<file path="config.mk">
export PLATFORM = asap7
export DESIGN_NAME = intersection_phase_ctrl
export DESIGN_NICKNAME = d
export VERILOG_FILES = /design/src/rtl/traffic_pkg.sv /design/src/rtl/dwell_timer.sv /design/src/rtl/intersection_phase_ctrl.sv
export SDC_FILE = /design/constraint.sdc
export NUM_CORES = 1
export LEC_CHECK = 0
export ABC_AREA = 1
export ABC_CLOCK_PERIOD_IN_PS = 660
export BUFFER_PORTS_ARGS = -buffer_cell BUFx2_ASAP7_75t_R
export CAP_MARGIN = 20
export CORE_MARGIN = 2
export CORE_UTILIZATION = 55
export CORNER = TC
export CTS_CLUSTER_SIZE = 10
export DETAILED_ROUTE_END_ITERATION = 7
export GPL_TIMING_DRIVEN = 1
export PLACE_DENSITY = 0.76
export SKIP_LAST_GASP = 1
export SLEW_MARGIN = 25
export SYNTH_ARGS = -nofsm -noshare
export SYNTH_HDL_FRONTEND = slang
export SYNTH_SLANG_ARGS = --single-unit
</file>
<file path="constraint.sdc">
# times in ps, capacitances in fF
create_clock -name clk -period 660 [get_ports clk]
set_input_delay 99 -clock clk [delete_from_list [all_inputs] [get_ports clk]]
set_output_delay 99 -clock clk [all_outputs]
set_load 2 [all_outputs]
</file>
<file path="src/rtl/traffic_pkg.sv">
`default_nettype none
// ============================================================================
// Module      : traffic_pkg
// Description : Shared types, lamp encodings and default dwell values for the
//               two-road intersection sequencer.
// Revision    : 1.0 - initial release
// ============================================================================
package traffic_pkg;

    // Phase of the intersection sequence. FLASH exists only when the
    // FLASH_MODE_EN build option is enabled, but the encoding is always reserved.
    typedef enum logic [2:0] {
        IDLE  = 3'd0,
        NS_G  = 3'd1,
        NS_Y  = 3'd2,
        AR1   = 3'd3,
        EW_G  = 3'd4,
        EW_Y  = 3'd5,
        AR2   = 3'd6,
        FLASH = 3'd7
    } phase_t;

    // One-hot lamp head encoding {RED, YELLOW, GREEN}
    typedef logic [2:0] light_t;

    localparam light_t LIGHT_RED    = 3'b100;
    localparam light_t LIGHT_YELLOW = 3'b010;
    localparam light_t LIGHT_GREEN  = 3'b001;

    // Default dwell values in clock cycles
    localparam int DEF_CNT_W      = 8;
    localparam int DEF_GREEN_CYC  = 20;
    localparam int DEF_YELLOW_CYC = 4;
    localparam int DEF_ALLRED_CYC = 2;
    localparam int DEF_PED_CYC    = 10;

    // North-south head for a given phase
    function automatic light_t ns_light(input phase_t p);
        case (p)
            NS_G:    return LIGHT_GREEN;
            NS_Y:    return LIGHT_YELLOW;
            default: return LIGHT_RED;
        endcase
    endfunction

    // East-west head for a given phase
    function automatic light_t ew_light(input phase_t p);
        case (p)
            EW_G:    return LIGHT_GREEN;
            EW_Y:    return LIGHT_YELLOW;
            default: return LIGHT_RED;
        endcase
    endfunction

endpackage : traffic_pkg
`default_nettype wire

</file>
<file path="src/rtl/dwell_timer.sv">
`default_nettype none
// ============================================================================
// Module      : dwell_timer
// Description : Down-counter for phase dwell. Loads a value, decrements to
//               zero and holds there; done is high while the count is zero.
// Revision    : 1.0 - initial release
// ============================================================================
module dwell_timer #(
    parameter int CNT_W = 8
) (
    input  logic             clk,
    input  logic             reset_n,
    input  logic             load,
    input  logic [CNT_W-1:0] value,
    output logic [CNT_W-1:0] count,
    output logic             done
);

    // Load has priority; otherwise count down and stick at zero
    always_ff @(posedge clk or negedge reset_n) begin
        if (!reset_n) begin
            count <= '0;
        end else if (load) begin
            count <= value;
        end else if (count != '0) begin
            count <= count - 1'b1;
        end
    end

    // Dwell expires on the cycle the count reaches zero
    always_comb begin
        done = (count == '0);
    end

endmodule : dwell_timer
`default_nettype wire

</file>
<file path="src/rtl/intersection_phase_ctrl.sv">
`default_nettype none
// ============================================================================
// Module      : intersection_phase_ctrl
// Description : Two-road intersection sequencer with all-red clearance and
//               latched pedestrian walk requests. All lamp outputs are
//               registered one cycle behind the phase register.
//               Build option FLASH_MODE_EN adds flash_req and a flashing-
//               yellow FLASH phase entered from IDLE or the end of all-red.
// Revision    : 1.0 - initial release
// ============================================================================
module intersection_phase_ctrl
    import traffic_pkg::*;
#(
    parameter int CNT_W      = DEF_CNT_W,
    parameter int GREEN_CYC  = DEF_GREEN_CYC,
    parameter int YELLOW_CYC = DEF_YELLOW_CYC,
    parameter int ALLRED_CYC = DEF_ALLRED_CYC,
    parameter int PED_CYC    = DEF_PED_CYC
) (
    input  logic clk,
    input  logic reset_n,
    input  logic start,
    input  logic ped_req_ns,
    input  logic ped_req_ew,
`ifdef FLASH_MODE_EN
    input  logic flash_req,
`endif
    output logic ns_red,
    output logic ns_yellow,
    output logic ns_green,
    output logic ew_red,
    output logic ew_yellow,
    output logic ew_green,
    output logic walk_ns,
    output logic walk_ew,
    output logic busy
);

    phase_t             state;
    phase_t             next_state;
    logic               load;
    logic [CNT_W-1:0]   load_val;
    logic [CNT_W-1:0]   count;
    logic               done;
    logic               enter_ns;
    logic               enter_ew;
    logic               pend_ns;
    logic               pend_ew;
    logic               serve_ns;
    logic               serve_ew;
    light_t             ns_head;
    light_t             ew_head;
    logic               walk_ns_d;
    logic               walk_ew_d;
`ifdef FLASH_MODE_EN
    logic               flash_on;
`endif

    // Counter preload for a phase: dwell minus one so the phase lasts DWELL cycles
    function automatic logic [CNT_W-1:0] dwell_of(input phase_t p);
        case (p)
            NS_G, EW_G:  return CNT_W'(GREEN_CYC - 1);
            NS_Y, EW_Y:  return CNT_W'(YELLOW_CYC - 1);
            AR1, AR2:    return CNT_W'(ALLRED_CYC - 1);
            FLASH:       return CNT_W'(YELLOW_CYC - 1);
            default:     return '0;
        endcase
    endfunction

    dwell_timer #(
        .CNT_W (CNT_W)
    ) u_dwell_timer (
        .clk     (clk),
        .reset_n (reset_n),
        .load    (load),
        .value   (load_val),
        .count   (count),
        .done    (done)
    );

    // Phase register
    always_ff @(posedge clk or negedge reset_n) begin
        if (!reset_n) begin
            state <= IDLE;
        end else begin
            state <= next_state;
        end
    end

    // Next phase and timer reload; start is only looked at in IDLE and at the end of all-red
    always_comb begin
        next_state = state;
        load       = 1'b0;
        load_val   = '0;
        case (state)
            IDLE: begin
`ifdef FLASH_MODE_EN
                if (flash_req) next_state = FLASH;
                else
`endif
                if (start)     next_state = NS_G;
            end
            NS_G: if (done) next_state = NS_Y;
            NS_Y: if (done) next_state = AR1;
            AR1: begin
                if (done) begin
`ifdef FLASH_MODE_EN
                    if (flash_req)  next_state = FLASH;
                    else
`endif
                    if (start)      next_state = EW_G;
                    else            next_state = IDLE;
                end
            end
            EW_G: if (done) next_state = EW_Y;
            EW_Y: if (done) next_state = AR2;
            AR2: begin
                if (done) begin
`ifdef FLASH_MODE_EN
                    if (flash_req)  next_state = FLASH;
                    else
`endif
                    if (start)      next_state = NS_G;
                    else            next_state = IDLE;
                end
            end
`ifdef FLASH_MODE_EN
            FLASH: begin
                if (!flash_req) begin
                    next_state = AR2;
                end else if (done) begin
                    // Restart the half-period for the next yellow toggle
                    load     = 1'b1;
                    load_val = dwell_of(FLASH);
                end
            end
`endif
            default: next_state = IDLE;
        endcase
        if (next_state != state) begin
            load     = 1'b1;
            load_val = dwell_of(next_state);
        end
    end

    // Green-entry strobes that decide whether a walk window is granted
    always_comb begin
        enter_ns = (next_state == NS_G) && (state != NS_G);
        enter_ew = (next_state == EW_G) && (state != EW_G);
    end

    // Pedestrian latches: a request on the entry edge is served immediately,
    // one arriving later in the green waits for the next green of that road
    always_ff @(posedge clk or negedge reset_n) begin
        if (!reset_n) begin
            pend_ns  <= 1'b0;
            pend_ew  <= 1'b0;
            serve_ns <= 1'b0;
            serve_ew <= 1'b0;
        end else begin
            if (enter_ns) begin
                serve_ns <= pend_ns | ped_req_ns;
                pend_ns  <= 1'b0;
            end else begin
                if (ped_req_ns) pend_ns <= 1'b1;
                if (next_state != NS_G) serve_ns <= 1'b0;
            end
            if (enter_ew) begin
                serve_ew <= pend_ew | ped_req_ew;
                pend_ew  <= 1'b0;
            end else begin
                if (ped_req_ew) pend_ew <= 1'b1;
                if (next_state != EW_G) serve_ew <= 1'b0;
            end
        end
    end

`ifdef FLASH_MODE_EN
    // Flashing yellow level: starts lit and toggles each time the half-period expires
    always_ff @(posedge clk or negedge reset_n) begin
        if (!reset_n) begin
            flash_on <= 1'b0;
        end else if (state != FLASH) begin
            flash_on <= 1'b1;
        end else if (done && flash_req) begin
            flash_on <= ~flash_on;
        end
    end
`endif

    // Lamp decode; walk covers the first PED_CYC cycles of a served green
    always_comb begin
        ns_head   = ns_light(state);
        ew_head   = ew_light(state);
        walk_ns_d = (state == NS_G) && serve_ns && (count >= CNT_W'(GREEN_CYC - PED_CYC));
        walk_ew_d = (state == EW_G) && serve_ew && (count >= CNT_W'(GREEN_CYC - PED_CYC));
`ifdef FLASH_MODE_EN
        if (state == FLASH) begin
            ns_head = {1'b0, flash_on, 1'b0};
            ew_head = {1'b0, flash_on, 1'b0};
        end
`endif
    end

    // Registered lamp and status outputs; reset forces both heads red at once
    always_ff @(posedge clk or negedge reset_n) begin
        if (!reset_n) begin
            {ns_red, ns_yellow, ns_green} <= LIGHT_RED;
            {ew_red, ew_yellow, ew_green} <= LIGHT_RED;
            walk_ns <= 1'b0;
            walk_ew <= 1'b0;
            busy    <= 1'b0;
        end else begin
            {ns_red, ns_yellow, ns_green} <= ns_head;
            {ew_red, ew_yellow, ew_green} <= ew_head;
            walk_ns <= walk_ns_d;
            walk_ew <= walk_ew_d;
            busy    <= (state != IDLE);
        end
    end

endmodule : intersection_phase_ctrl
`default_nettype wire

</file>
==> results_tabular.tex, run 1 <==
\begin{tabular}{lr}
\hline
Metric & Value \\
\hline
\multicolumn{2}{l}{\textbf{Route}} \\
\quad Number of routed nets with antenna violations & 0 \\
\quad Wirelength per Cell & approximately 1.4 um \\
\quad Routed M3 length & between 150 and 200 um \\
\quad Post-Route WL & roughly 310 um \\
\quad Avg Vias per Cell & around 5.7 \\
\quad Number of vias in the routed layout & 1248 \\
\quad DRC marker count from the first detailed-route iteration & 31 \\
\quad Detailed-routing wirelength on M2 & $\sim$120 um \\
\quad DR pass1 iterations & 3 \\
\quad DRC violations left & 0 \\
\quad Routed M4 length & roughly 26 um \\
\multicolumn{2}{l}{\textbf{STA}} \\
\quad Max-Slew Margin vs Limit & about two thirds \\
\quad Final hold violations & 0 \\
\quad FMAX & between 3000 and 4000 MHz \\
\quad RSZ-0062 raised after global routing & false \\
\quad Crit path setup slack, layout & 329 ps \\
\quad Post-route setup TNS & 0 ps \\
\quad Transition time at the pin with the least slew margin & about 110 ps \\
\quad Ratio of final minimum period to clock period & 50.2\% \\
\quad Number of failing setup endpoints in the final timing report & 0 \\
\quad Min Tclk post-route & between 300 and 400 ps \\
\quad Final Max Slew Viols & 0 \\
\quad Final Skew & roughly 4.5 ps \\
\multicolumn{2}{l}{\textbf{Clock tree}} \\
\quad CTS Hold Bufs & 0 \\
\quad Clock buffers created by TritonCTS & 3 \\
\quad Maximum level of the CTS H-tree & 1 \\
\quad Post-cts sizing count & 0 \\
\quad TritonCTS clock tree & done \\
\quad Clk slew on worst S/H paths & between 30 and 40 ps \\
\quad Clk Latency, worst-skew pair & 49 ps \\
\quad Post-CTS setup repair buffer count & 0 \\
\quad Buffer depth of the longest clock path & 2 \\
\quad Clock tree root buffer cell & BUFx2 \\
\quad CTS sink count & 24 \\
\multicolumn{2}{l}{\textbf{Synthesis}} \\
\quad Top cell type's share of synthesized area & between 40\% and 50\% \\
\quad Synthesis-stage register bit count & 24 \\
\quad Cell accounting for the most synthesized area & DFFASRHQNx1 \\
\quad Area fraction in compound gates after synthesis & 15.9\% \\
\quad Synth Area per Inst & around 0.15 um2 \\
\quad Most area-consuming cells after synthesis & DFFASRHQNx1 (43\%), AOI21x1 (7.2\%), AND3x1 (5.0\%) \\
\quad Yosys warning total & 1 \\
\quad Netlist area before placement & 21.0 um2 \\
\quad Ys flop type & DFFASRHQNx1 \\
\quad Count of cell types in the netlist & 34 \\
\quad Simple-gate portion of the synthesized area & approximately 28\% \\
\quad Xor and xnor fraction of the mapped netlist area & between 2 and 2.5\% \\
\quad Async SR Flop Fraction & 100\% \\
\quad Post-synthesis instance total & $\sim$140 \\
\quad Adder and majority gate portion of the synthesized area & 0\% \\
\quad Sequential cell area fraction in the yosys report & a little over two fifths \\
\quad Combinational family with the most area after synthesis & simple AND/OR/NAND/NOR gates \\
\multicolumn{2}{l}{\textbf{Placed design}} \\
\quad Worst setup slack after placement & roughly 330 ps \\
\quad HPWL reported at the end of detailed placement & around 250 um \\
\quad Routability congestion estimate & 0.510 \\
\quad Number of port buffers & 13 \\
\multicolumn{2}{l}{\textbf{Worst setup path}} \\
\quad Endpoint arrival time on the critical path & 365 ps \\
\quad Required time of the critical path & 694 ps \\
\quad Top fanout value on the critical path & 8 \\
\quad Worst setup path class & reg -> reg \\
\quad Worst setup SP type & flop \\
\quad Chain of cells forming the critical path & NAND2x2 -> NOR2x2 -> NAND2x2 -> NOR3x1 -> OAI21x1 -> NAND2x2 -> AOI21x1 -> AOI21x1 -> AOI21x1 \\
\quad Slowest stage cell, crit path & DFFASRHQNx1 \\
\quad Critical path's largest stage delay & roughly 86 ps \\
\quad Crit end category & flop \\
\multicolumn{2}{l}{\textbf{Final layout}} \\
\quad Layout cell share with drive strength beyond 1 & around 26\% \\
\quad Area Overhead vs Synth & 11.8\% \\
\quad Commonest non-fill, non-tap cells in the layout & DFFASRHQNx1 (24), TIEHIx1 (24), INVx1 (18) \\
\quad Total inserted antenna cells & 0 \\
\quad NumNets Final & approximately 180 \\
\multicolumn{2}{l}{\textbf{Global route}} \\
\quad Pin count of the biggest net entering global routing & 25 \\
\quad Global-route M4 utilization & roughly 1.1\% \\
\quad Routing layer with the top usage in global route & M2 \\
\quad Vias in the first global route & about 1200 \\
\quad First-pass GRT wire length & approximately 530 um \\
\quad GRT Overall Usage & 3.94\% \\
\quad M2 routing resource usage after global routing & under 10\% \\
\quad Overflow left after global routing & 0 \\
\quad Global-route M3 utilization & 8.00\% \\
\multicolumn{2}{l}{\textbf{Floorplanning}} \\
\quad \# rows & 22 \\
\quad Ports & 14 \\
\quad Core Box Area & between 30 and 40 um2 \\
\quad Die outline width & about 10 um \\
\quad Initial cell density of the core & between 50\% and 60\% \\
\quad Die Area & approximately 100 um2 \\
\quad Vertical extent of the die & 10.2 um \\
\multicolumn{2}{l}{\textbf{Worst hold path}} \\
\quad Worst min-delay path category & reg -> reg \\
\multicolumn{2}{l}{\textbf{Power}} \\
\quad Static leakage & around 15 nW \\
\quad Maximum ir drop on the vdd rail & $\sim$2.3 mV \\
\quad Power per unit of standard cell area & about 10000 nW/um2 \\
\multicolumn{2}{l}{\textbf{Outcome}} \\
\quad Result of the run & finished clean \\
\multicolumn{2}{l}{\textbf{Run}} \\
\quad MaxCap Viol Count & 0 \\
\hline
\end{tabular}
[worst max-delay path: cells and delay by family (launching register included)]
kind            cells  cell delay (ps)
compound gates      4              103
flops               1               86
simple gates        5              126
[sequential cells by signal, summed over array words and instances (netlist names)]
signal,flops
busy,1
ew_green,1
ew_red,1
ew_yellow,1
ns_green,1
ns_red,1
ns_yellow,1
pend_ew,1
pend_ns,1
serve_ew,1
serve_ns,1
state,3
u_dwell_timer.count,8
walk_ew,1
walk_ns,1
[Yosys cell counts (2+ instances only)]
master	n
DFFASRHQNx1	24
INVx1	18
AOI21x1	13
AND3x1	12
NAND2x1	12
NOR2x1	10
NAND2x2	5
OAI21x1	5
NOR2x2	4
OR3x1	4
AND2x2	3
AO21x1	3
BUFx6f	3
OA21x2	3
AND2x4	2
INVx6	2
XOR2x2	2
[layout make-up]
cell class,count,area (um2)
Inverter,23,1.24
Timing Repair Buffer,13,0.948
Multi-Input combinational cell,88,9.61
Fill cell,196,12.8
Tie cell,24,1.05
Sequential cell,24,9.10
Clock buffer,3,0.219
Tap cell,44,1.28
[per-stage QoR]
| stage | power (mW) | util, % | std cells | cell area, um2 | hold WS [ps] |
|---|---|---|---|---|---|
| floorplan | 0.224 | - | 165 | 22.0 | 55.8 |
| global placement | 0.218 | 64.1 | 216 | 23.2 | 58.2 |
| detailed placement | 0.220 | 64.1 | 216 | 23.2 | 58.8 |
| CTS | 0.236 | 64.7 | 219 | 23.4 | 56.3 |
| global route | 0.244 | 64.7 | 219 | 23.4 | 57.2 |
| finish | 0.234 | 64.7 | 219 | 23.4 | 56.5 |
[report_power, final]
part,internal [mW],switching (mW)
combinational,0.0576,0.0856
clock,0.00477,0.0121
sequential,0.0568,0.0175
[kinds of logic after synthesis]
logic type      after synthesis
xor+xnor                      3
other cells                   1
simple gates                 56
buf+inv                      29
compound gates               29
flops                        24
[worst paths after layout]
| kind | from | to | slack, ps | cells past startpoint |
|---|---|---|---|---|
| worst min register to register | serve_ns | serve_ns | 57 | 1 |
| worst max register to register | u_dwell_timer.count[0] | u_dwell_timer.count[1] | 329 | 9 |
| worst min-delay path | serve_ns | serve_ns | 57 | 1 |
| worst max-delay path | u_dwell_timer.count[0] | u_dwell_timer.count[1] | 329 | 9 |
| min in group asynchronous | reset_n | ns_yellow | 59 | 1 |
| max in group asynchronous | reset_n | ns_red | 548 | 1 |
[per-layer routing]
metal	up-vias	part of all wire, %
M1	491	-
M2	693	38
M3	55	51
M4	9	8.3
M5	0	2.6
M6	0	0
M7	-	0
(Power assumes the default switching activity.)
==> run 2, diff against run 1 <==
--- a/config.mk
+++ b/config.mk
@@ -6,7 +6,7 @@
 export NUM_CORES = 1
 export LEC_CHECK = 0
 export ABC_AREA = 1
-export ABC_CLOCK_PERIOD_IN_PS = 660
+export ABC_CLOCK_PERIOD_IN_PS = 305
 export BUFFER_PORTS_ARGS = -buffer_cell BUFx2_ASAP7_75t_R
 export CAP_MARGIN = 20
 export CORE_MARGIN = 2
==> constraint.sdc (replaced) <==
# times in ps, capacitances in fF
create_clock -name clk -period 305 [get_ports clk]
set_input_delay 45.75 -clock clk [delete_from_list [all_inputs] [get_ports clk]]
set_output_delay 45.75 -clock clk [all_outputs]
set_load 2 [all_outputs]
==> results_tabular.tex, run 2 (synthesis results as in run 1) <==
\begin{tabular}{lr}
\hline
Metric & Value \\
\hline
\multicolumn{2}{l}{\textbf{Power}} \\
\quad Static leakage & 18.0 nW (was 14.9 nW) \\
\quad Maximum ir drop on the vdd rail & 6.86 mV (was 2.34 mV) \\
\quad Power per unit of standard cell area & 23700 nW/um2 (was 9990 nW/um2) \\
\quad Overall power & 605 uW (was 234 uW) \\
\multicolumn{2}{l}{\textbf{Clock tree}} \\
\quad Clk slew on worst S/H paths & 38 ps (was 37 ps) \\
\quad Clk Latency, worst-skew pair & 48 ps (was 49 ps) \\
\quad CTS sink count & 24 (unchanged) \\
\quad Maximum level of the CTS H-tree & 1 (unchanged) \\
\quad Clock tree root buffer cell & BUFx2 (unchanged) \\
\quad CTS Hold Bufs & 0 (unchanged) \\
\quad Post-CTS setup repair buffer count & 0 (unchanged) \\
\quad TritonCTS clock tree & done (unchanged) \\
\quad Clock buffers created by TritonCTS & 3 (unchanged) \\
\quad Buffer depth of the longest clock path & 2 (unchanged) \\
\quad Post-cts sizing count & 0 (unchanged) \\
\multicolumn{2}{l}{\textbf{STA}} \\
\quad Ratio of final minimum period to clock period & 97.6\% (was 50.2\%) \\
\quad Number of failing setup endpoints in the final timing report & 0 (unchanged) \\
\quad Transition time at the pin with the least slew margin & 112 ps (was 107 ps) \\
\quad Post-route setup TNS & 0 ps (unchanged) \\
\quad Min Tclk post-route & 298 ps (was 331 ps) \\
\quad Final Max Slew Viols & 0 (unchanged) \\
\quad Final hold violations & 0 (unchanged) \\
\quad FMAX & 3360 MHz (was 3020 MHz) \\
\quad Max-Slew Margin vs Limit & 65.0\% (was 66.7\%) \\
\quad Final Skew & 3.80 ps (was 4.52 ps) \\
\quad RSZ-0062 raised after global routing & true (was false) \\
\multicolumn{2}{l}{\textbf{Worst setup path}} \\
\quad Critical path endpoint & u\_dwell\_timer.count[1] (unchanged) \\
\quad Worst setup SP type & flop (unchanged) \\
\quad Capturing point of the worst reg2reg path & u\_dwell\_timer.count[1] (unchanged) \\
\quad Slack of the worst reg-to-reg path & 7 ps (was 329 ps) \\
\quad Worst setup path class & reg -> reg (unchanged) \\
\quad Crit end category & flop (unchanged) \\
\quad Endpoint arrival time on the critical path & 332 ps (was 365 ps) \\
\quad Beginning of the critical path & u\_dwell\_timer.count[1] (was u\_dwell\_timer.count[0]) \\
\quad Required time of the critical path & 339 ps (was 694 ps) \\
\quad Chain of cells forming the critical path & NAND2x2 -> NOR2x2 -> NAND2x2 -> NOR3x1 -> OAI21x1 -> NAND2x2 -> AOI21x1 -> AOI21x1 -> AOI21x1 (unchanged) \\
\quad Cell count along the critical path & 9 (unchanged) \\
\quad Reg2Reg Launch Point & u\_dwell\_timer.count[1] (was u\_dwell\_timer.count[0]) \\
\quad Kind of cell with the highest combined delay on the critical path & simple AND/OR/NAND/NOR gates (unchanged) \\
\quad Path depth of the worst reg2reg path & 9 (unchanged) \\
\quad Top fanout value on the critical path & 8 (unchanged) \\
\quad Slowest stage cell, crit path & DFFASRHQNx1 (unchanged) \\
\quad Critical path's largest stage delay & 81 ps (was 86 ps) \\
\quad CP bufs+invs & 0 (unchanged) \\
\multicolumn{2}{l}{\textbf{Final layout}} \\
\quad Multi-input gate area & 9.61 um2 (unchanged) \\
\quad FF+latch area & 9.10 um2 (unchanged) \\
\quad Total inserted antenna cells & 0 (unchanged) \\
\quad Layout cell share with drive strength beyond 1 & 34.3\% (was 25.7\%) \\
\quad Area Overhead vs Synth & 22.0\% (was 11.8\%) \\
\quad Register with the most flip-flops & u\_dwell\_timer.count (unchanged) \\
\quad NumNets Final & 205 (was 182) \\
\quad Registers with the most flip-flops & u\_dwell\_timer.count: 8 flops, state: 3 flops (unchanged) \\
\quad Commonest non-fill, non-tap cells in the layout & DFFASRHQNx1 (24), TIEHIx1 (24), BUFx3 (21) (was DFFASRHQNx1 (24), TIEHIx1 (24), INVx1 (18)) \\
\quad Fillcell total & 189 (was 196) \\
\quad Number of flip-flops under the largest register name & 8 (unchanged) \\
\multicolumn{2}{l}{\textbf{Global route}} \\
\quad Vias in the first global route & 1335 (was 1199) \\
\quad GRT Overall Usage & 4.35\% (was 3.94\%) \\
\quad First-pass GRT wire length & 584 um (was 527 um) \\
\quad Pin count of the biggest net entering global routing & 25 (unchanged) \\
\quad Overflow left after global routing & 0 (unchanged) \\
\multicolumn{2}{l}{\textbf{Floorplanning}} \\
\quad Vertical extent of the die & 10.2 um (unchanged) \\
\quad Core Box Area & 36.2 um2 (unchanged) \\
\quad Die Area & 104 um2 (unchanged) \\
\quad Initial cell density of the core & 57.8\% (unchanged) \\
\quad \# rows & 22 (unchanged) \\
\quad Die outline width & 10.2 um (unchanged) \\
\quad Ports & 14 (unchanged) \\
\multicolumn{2}{l}{\textbf{Route}} \\
\quad Number of vias in the routed layout & 1371 (was 1248) \\
\quad Post-Route WL & 349 um (was 312 um) \\
\quad DR pass1 iterations & 2 (was 3) \\
\quad DRC violations left & 0 (unchanged) \\
\quad Avg Vias per Cell & 5.67 (was 5.70) \\
\quad Wirelength per Cell & 1.44 um (was 1.42 um) \\
\quad DRC marker count from the first detailed-route iteration & 42 (was 31) \\
\quad Number of routed nets with antenna violations & 0 (unchanged) \\
\multicolumn{2}{l}{\textbf{Placed design}} \\
\quad Number of port buffers & 13 (unchanged) \\
\quad Routability congestion estimate & 0.498 (was 0.510) \\
\quad HPWL reported at the end of detailed placement & 273 um (was 249 um) \\
\multicolumn{2}{l}{\textbf{Outcome}} \\
\quad Result of the run & finished clean (unchanged) \\
\multicolumn{2}{l}{\textbf{Run}} \\
\quad MaxCap Viol Count & 0 (unchanged) \\
\multicolumn{2}{l}{\textbf{Worst hold path}} \\
\quad Worst min-delay path category & in -> async (was reg -> reg) \\
\hline
\end{tabular}
[run 2: worst min path at each step]
stage	from	to	slack, ps	cells past startpoint
final	reset_n	ns_yellow	6	1
after global routing	reset_n	ns_yellow	7	1
after CTS	reset_n	busy	7	1
after detailed placement	serve_ns	serve_ns	58	1
after global placement	serve_ns	serve_ns	58	1
after floorplan	reset_n	ew_red	19	0
[run 2: layout make-up]
class | instances | area share (%)
multi-input cells | 88 | 37.6
flip-flops and latches | 24 | 35.6
repair buffers | 36 | 12.0
well taps | 44 | 5.02
inverters | 23 | 4.85
tie cells | 24 | 4.10
clock buffers | 3 | 0.855
[run 2: worst reg2reg max path, stage by stage, from the launching register on]
cell and delay (ps):
DFFASRHQNx1 81, NAND2x2 27, NOR2x2 24, NAND2x2 25
NOR3x1 18, OAI21x1 23, NAND2x2 13, AOI21x1 35
AOI21x1 25, AOI21x1 14
[run 2: layer usage]
layer  up-vias  wire, um  track usage (%)
M5           0         6            0.824
M6           0         0                0
M2         757       128             9.12
M1         537         -                -
M3          67       186             9.71
M4          10        28             1.24
M7           -         0                0
[run 2: power by group]
group | switching, mW | internal, mW | leakage, nW | total [mW]
logic | 0.231 | 0.188 | 13.8 | 0.419
registers | 0.0206 | 0.129 | 4.00 | 0.150
clock network | 0.0263 | 0.0103 | 0.205 | 0.0366
[run 2: per-stage QoR]
stage / worst slack (ps) / instance area, um2 / std cells / hold WS, ps / util [%]
finish: 7.36 / 25.6 / 242 / 5.83 / 70.6
floorplan: 1.57 / 22.0 / 165 / 19.1 / -
global route: -3.57 / 25.6 / 242 / 6.53 / 70.6
CTS: 2.19 / 24.8 / 234 / 6.84 / 68.5
detailed placement: 5.89 / 24.6 / 231 / 58.3 / 67.9
global placement: 11.6 / 24.6 / 231 / 58.1 / 67.9
==> run 3, diff against run 2 <==
--- a/config.mk
+++ b/config.mk
@@ -7,7 +7,7 @@
 export LEC_CHECK = 0
 export ABC_AREA = 1
 export ABC_CLOCK_PERIOD_IN_PS = 305
-export BUFFER_PORTS_ARGS = -buffer_cell BUFx2_ASAP7_75t_R
+export BUFFER_PORTS_ARGS = -buffer_cell BUFx4_ASAP7_75t_R
 export CAP_MARGIN = 20
 export CORE_MARGIN = 2
 export CORE_UTILIZATION = 55
==> results_tabular.tex, run 3 (synthesis results as in run 1) <==
\begin{tabular}{lr}
\hline
Metric & Value \\
\hline
\multicolumn{2}{l}{\textbf{Outcome}} \\
\quad Result of the run & finished clean (unchanged) \\
\multicolumn{2}{l}{\textbf{Final layout}} \\
\quad Utilization of the core after routing & 72.8\% (was 70.6\%) \\
\quad NumNets Final & 208 (was 205) \\
\quad Registers with the most flip-flops & u\_dwell\_timer.count: 8 flops, state: 3 flops (unchanged) \\
\quad Final non-filler cell area & 26.4 um2 (was 25.6 um2) \\
\quad Register with the most flip-flops & u\_dwell\_timer.count (unchanged) \\
\quad Final non-filler cell total & 246 (was 242) \\
\quad Number of flip-flops under the largest register name & 8 (unchanged) \\
\quad Layout cell share with drive strength beyond 1 & 35.6\% (was 34.3\%) \\
\quad Total inserted antenna cells & 0 (unchanged) \\
\quad Commonest non-fill, non-tap cells in the layout & DFFASRHQNx1 (24), TIEHIx1 (24), BUFx3 (23) (was DFFASRHQNx1 (24), TIEHIx1 (24), BUFx3 (21)) \\
\quad Area Overhead vs Synth & 25.8\% (was 22.0\%) \\
\multicolumn{2}{l}{\textbf{Route}} \\
\quad Number of routed nets with antenna violations & 0 (unchanged) \\
\quad Number of vias in the routed layout & 1372 (was 1371) \\
\quad DRC marker count from the first detailed-route iteration & 13 (was 42) \\
\quad DRC violations left & 0 (unchanged) \\
\quad Avg Vias per Cell & 5.58 (was 5.67) \\
\quad Post-Route WL & 360 um (was 349 um) \\
\quad DR pass1 iterations & 2 (unchanged) \\
\quad Wirelength per Cell & 1.46 um (was 1.44 um) \\
\multicolumn{2}{l}{\textbf{Placed design}} \\
\quad Number of port buffers & 13 (unchanged) \\
\quad Number of cells in the design after placement & 232 (was 231) \\
\quad Placed Instance Area & 25.0 um2 (was 24.6 um2) \\
\quad HPWL reported at the end of detailed placement & 286 um (was 273 um) \\
\quad Routability congestion estimate & 0.492 (was 0.498) \\
\quad Worst setup slack after placement & 2.96 ps (was 5.89 ps) \\
\multicolumn{2}{l}{\textbf{Power}} \\
\quad Static leakage & 19.4 nW (was 18.0 nW) \\
\quad Maximum ir drop on the vdd rail & 7.18 mV (was 6.86 mV) \\
\quad Power per unit of standard cell area & 24000 nW/um2 (was 23700 nW/um2) \\
\multicolumn{2}{l}{\textbf{Global route}} \\
\quad Vias in the first global route & 1285 (was 1335) \\
\quad First-pass GRT wire length & 606 um (was 584 um) \\
\quad Pin count of the biggest net entering global routing & 25 (unchanged) \\
\quad GRT Overall Usage & 4.52\% (was 4.35\%) \\
\quad Overflow left after global routing & 0 (unchanged) \\
\multicolumn{2}{l}{\textbf{Worst setup path}} \\
\quad Slack of the worst reg-to-reg path & 9 ps (was 7 ps) \\
\quad Worst setup path class & reg -> reg (unchanged) \\
\quad Reg2Reg Launch Point & u\_dwell\_timer.count[1] (unchanged) \\
\quad Beginning of the critical path & u\_dwell\_timer.count[1] (unchanged) \\
\quad Worst setup SP type & flop (unchanged) \\
\quad Endpoint arrival time on the critical path & 333 ps (was 332 ps) \\
\quad Required time of the critical path & 342 ps (was 339 ps) \\
\quad Crit end category & flop (unchanged) \\
\quad Path depth of the worst reg2reg path & 9 (unchanged) \\
\quad Top fanout value on the critical path & 8 (unchanged) \\
\multicolumn{2}{l}{\textbf{STA}} \\
\quad Final Max Slew Viols & 0 (unchanged) \\
\quad Final hold violations & 0 (unchanged) \\
\quad Final Skew & 4.28 ps (was 3.80 ps) \\
\quad Min Tclk post-route & 296 ps (was 298 ps) \\
\quad Transition time at the pin with the least slew margin & 63.3 ps (was 112 ps) \\
\quad FMAX & 3380 MHz (was 3360 MHz) \\
\quad Max-Slew Margin vs Limit & 80.2\% (was 65.0\%) \\
\quad Ratio of final minimum period to clock period & 96.9\% (was 97.6\%) \\
\quad Crit path setup slack, layout & 9.48 ps (was 7.36 ps) \\
\quad RSZ-0062 raised after global routing & true (unchanged) \\
\quad Number of failing setup endpoints in the final timing report & 0 (unchanged) \\
\multicolumn{2}{l}{\textbf{Run}} \\
\quad MaxCap Viol Count & 0 (unchanged) \\
\multicolumn{2}{l}{\textbf{Floorplanning}} \\
\quad Die Area & 104 um2 (unchanged) \\
\quad \# rows & 22 (unchanged) \\
\quad Ports & 14 (unchanged) \\
\quad Die outline width & 10.2 um (unchanged) \\
\quad Initial cell density of the core & 57.8\% (unchanged) \\
\quad Core Box Area & 36.2 um2 (unchanged) \\
\quad Vertical extent of the die & 10.2 um (unchanged) \\
\multicolumn{2}{l}{\textbf{Clock tree}} \\
\quad Clk Latency, worst-skew pair & 50 ps (was 48 ps) \\
\quad CTS sink count & 24 (unchanged) \\
\quad Maximum level of the CTS H-tree & 1 (unchanged) \\
\quad Clock buffers created by TritonCTS & 3 (unchanged) \\
\quad Clock tree root buffer cell & BUFx2 (unchanged) \\
\quad TritonCTS clock tree & done (unchanged) \\
\quad Clk slew on worst S/H paths & 41 ps (was 38 ps) \\
\quad Post-cts sizing count & 0 (unchanged) \\
\quad Buffer depth of the longest clock path & 2 (unchanged) \\
\multicolumn{2}{l}{\textbf{Worst hold path}} \\
\quad Worst min-delay path category & in -> async (unchanged) \\
\hline
\end{tabular}
## run 3: final timing paths
kind | endpoint
min | state[0]
max | u_dwell_timer.count[0]
min in group clk | serve_ns
max reg2reg | u_dwell_timer.count[0]
min reg2reg | serve_ns
max in group asynchronous | ew_red
## run 3: layer usage
metal  global-route usage, %  up-vias  wire length, um
M1                         -      544                -
M2                      10.1      754              132
M3                      9.62       65              191
M4                      1.08        9               32
M5                     0.947        0                4
M6                         0        0                0
M7                         0        -                0
## run 3: layout make-up
class	count	area, um2
multi-input combinational	88	9.61
clock buffer	4	0.394
inverter	23	1.24
tap	44	1.28
fill	209	9.87
tie	24	1.05
sequential	24	9.10
timing repair buffer	39	3.70
## run 3: critical path: stages (launching register included)
cell,delay (ps)
DFFASRHQNx1,81
NAND2x2,23
NOR2x2,23
AND2x4,34
AOI21x1,15
OAI21x1,18
NAND2x2,18
AOI21x1,26
AO21x1,31
NAND2x1,11
## run 3: timing repair
| item | in CTS | in global routing |
|---|---|---|
| endpoints found under the setup margin | 1 | 8 |
| pin swaps | 0 | 7 |
| hold endpoints to repair | 22 | 0 |
| hold buffers | 1 | 0 |
| setup buffers | 1 | 8 |
## run 3: stage by stage
step	total power, mW	TNS (ps)	hold slack (ps)
floorplan	0.484	0	19.1
global placement	0.545	0	58.5
detailed placement	0.552	0	59.4
CTS	0.602	0	14.1
global route	0.659	-12.2	13.3
finish	0.632	0	13.9
## run 3: power breakdown
group | internal (mW) | switching (mW) | total, mW | leakage [nW]
registers | 0.129 | 0.0203 | 0.149 | 4.00
logic | 0.200 | 0.233 | 0.433 | 14.9
clock network | 0.0212 | 0.0282 | 0.0494 | 0.443
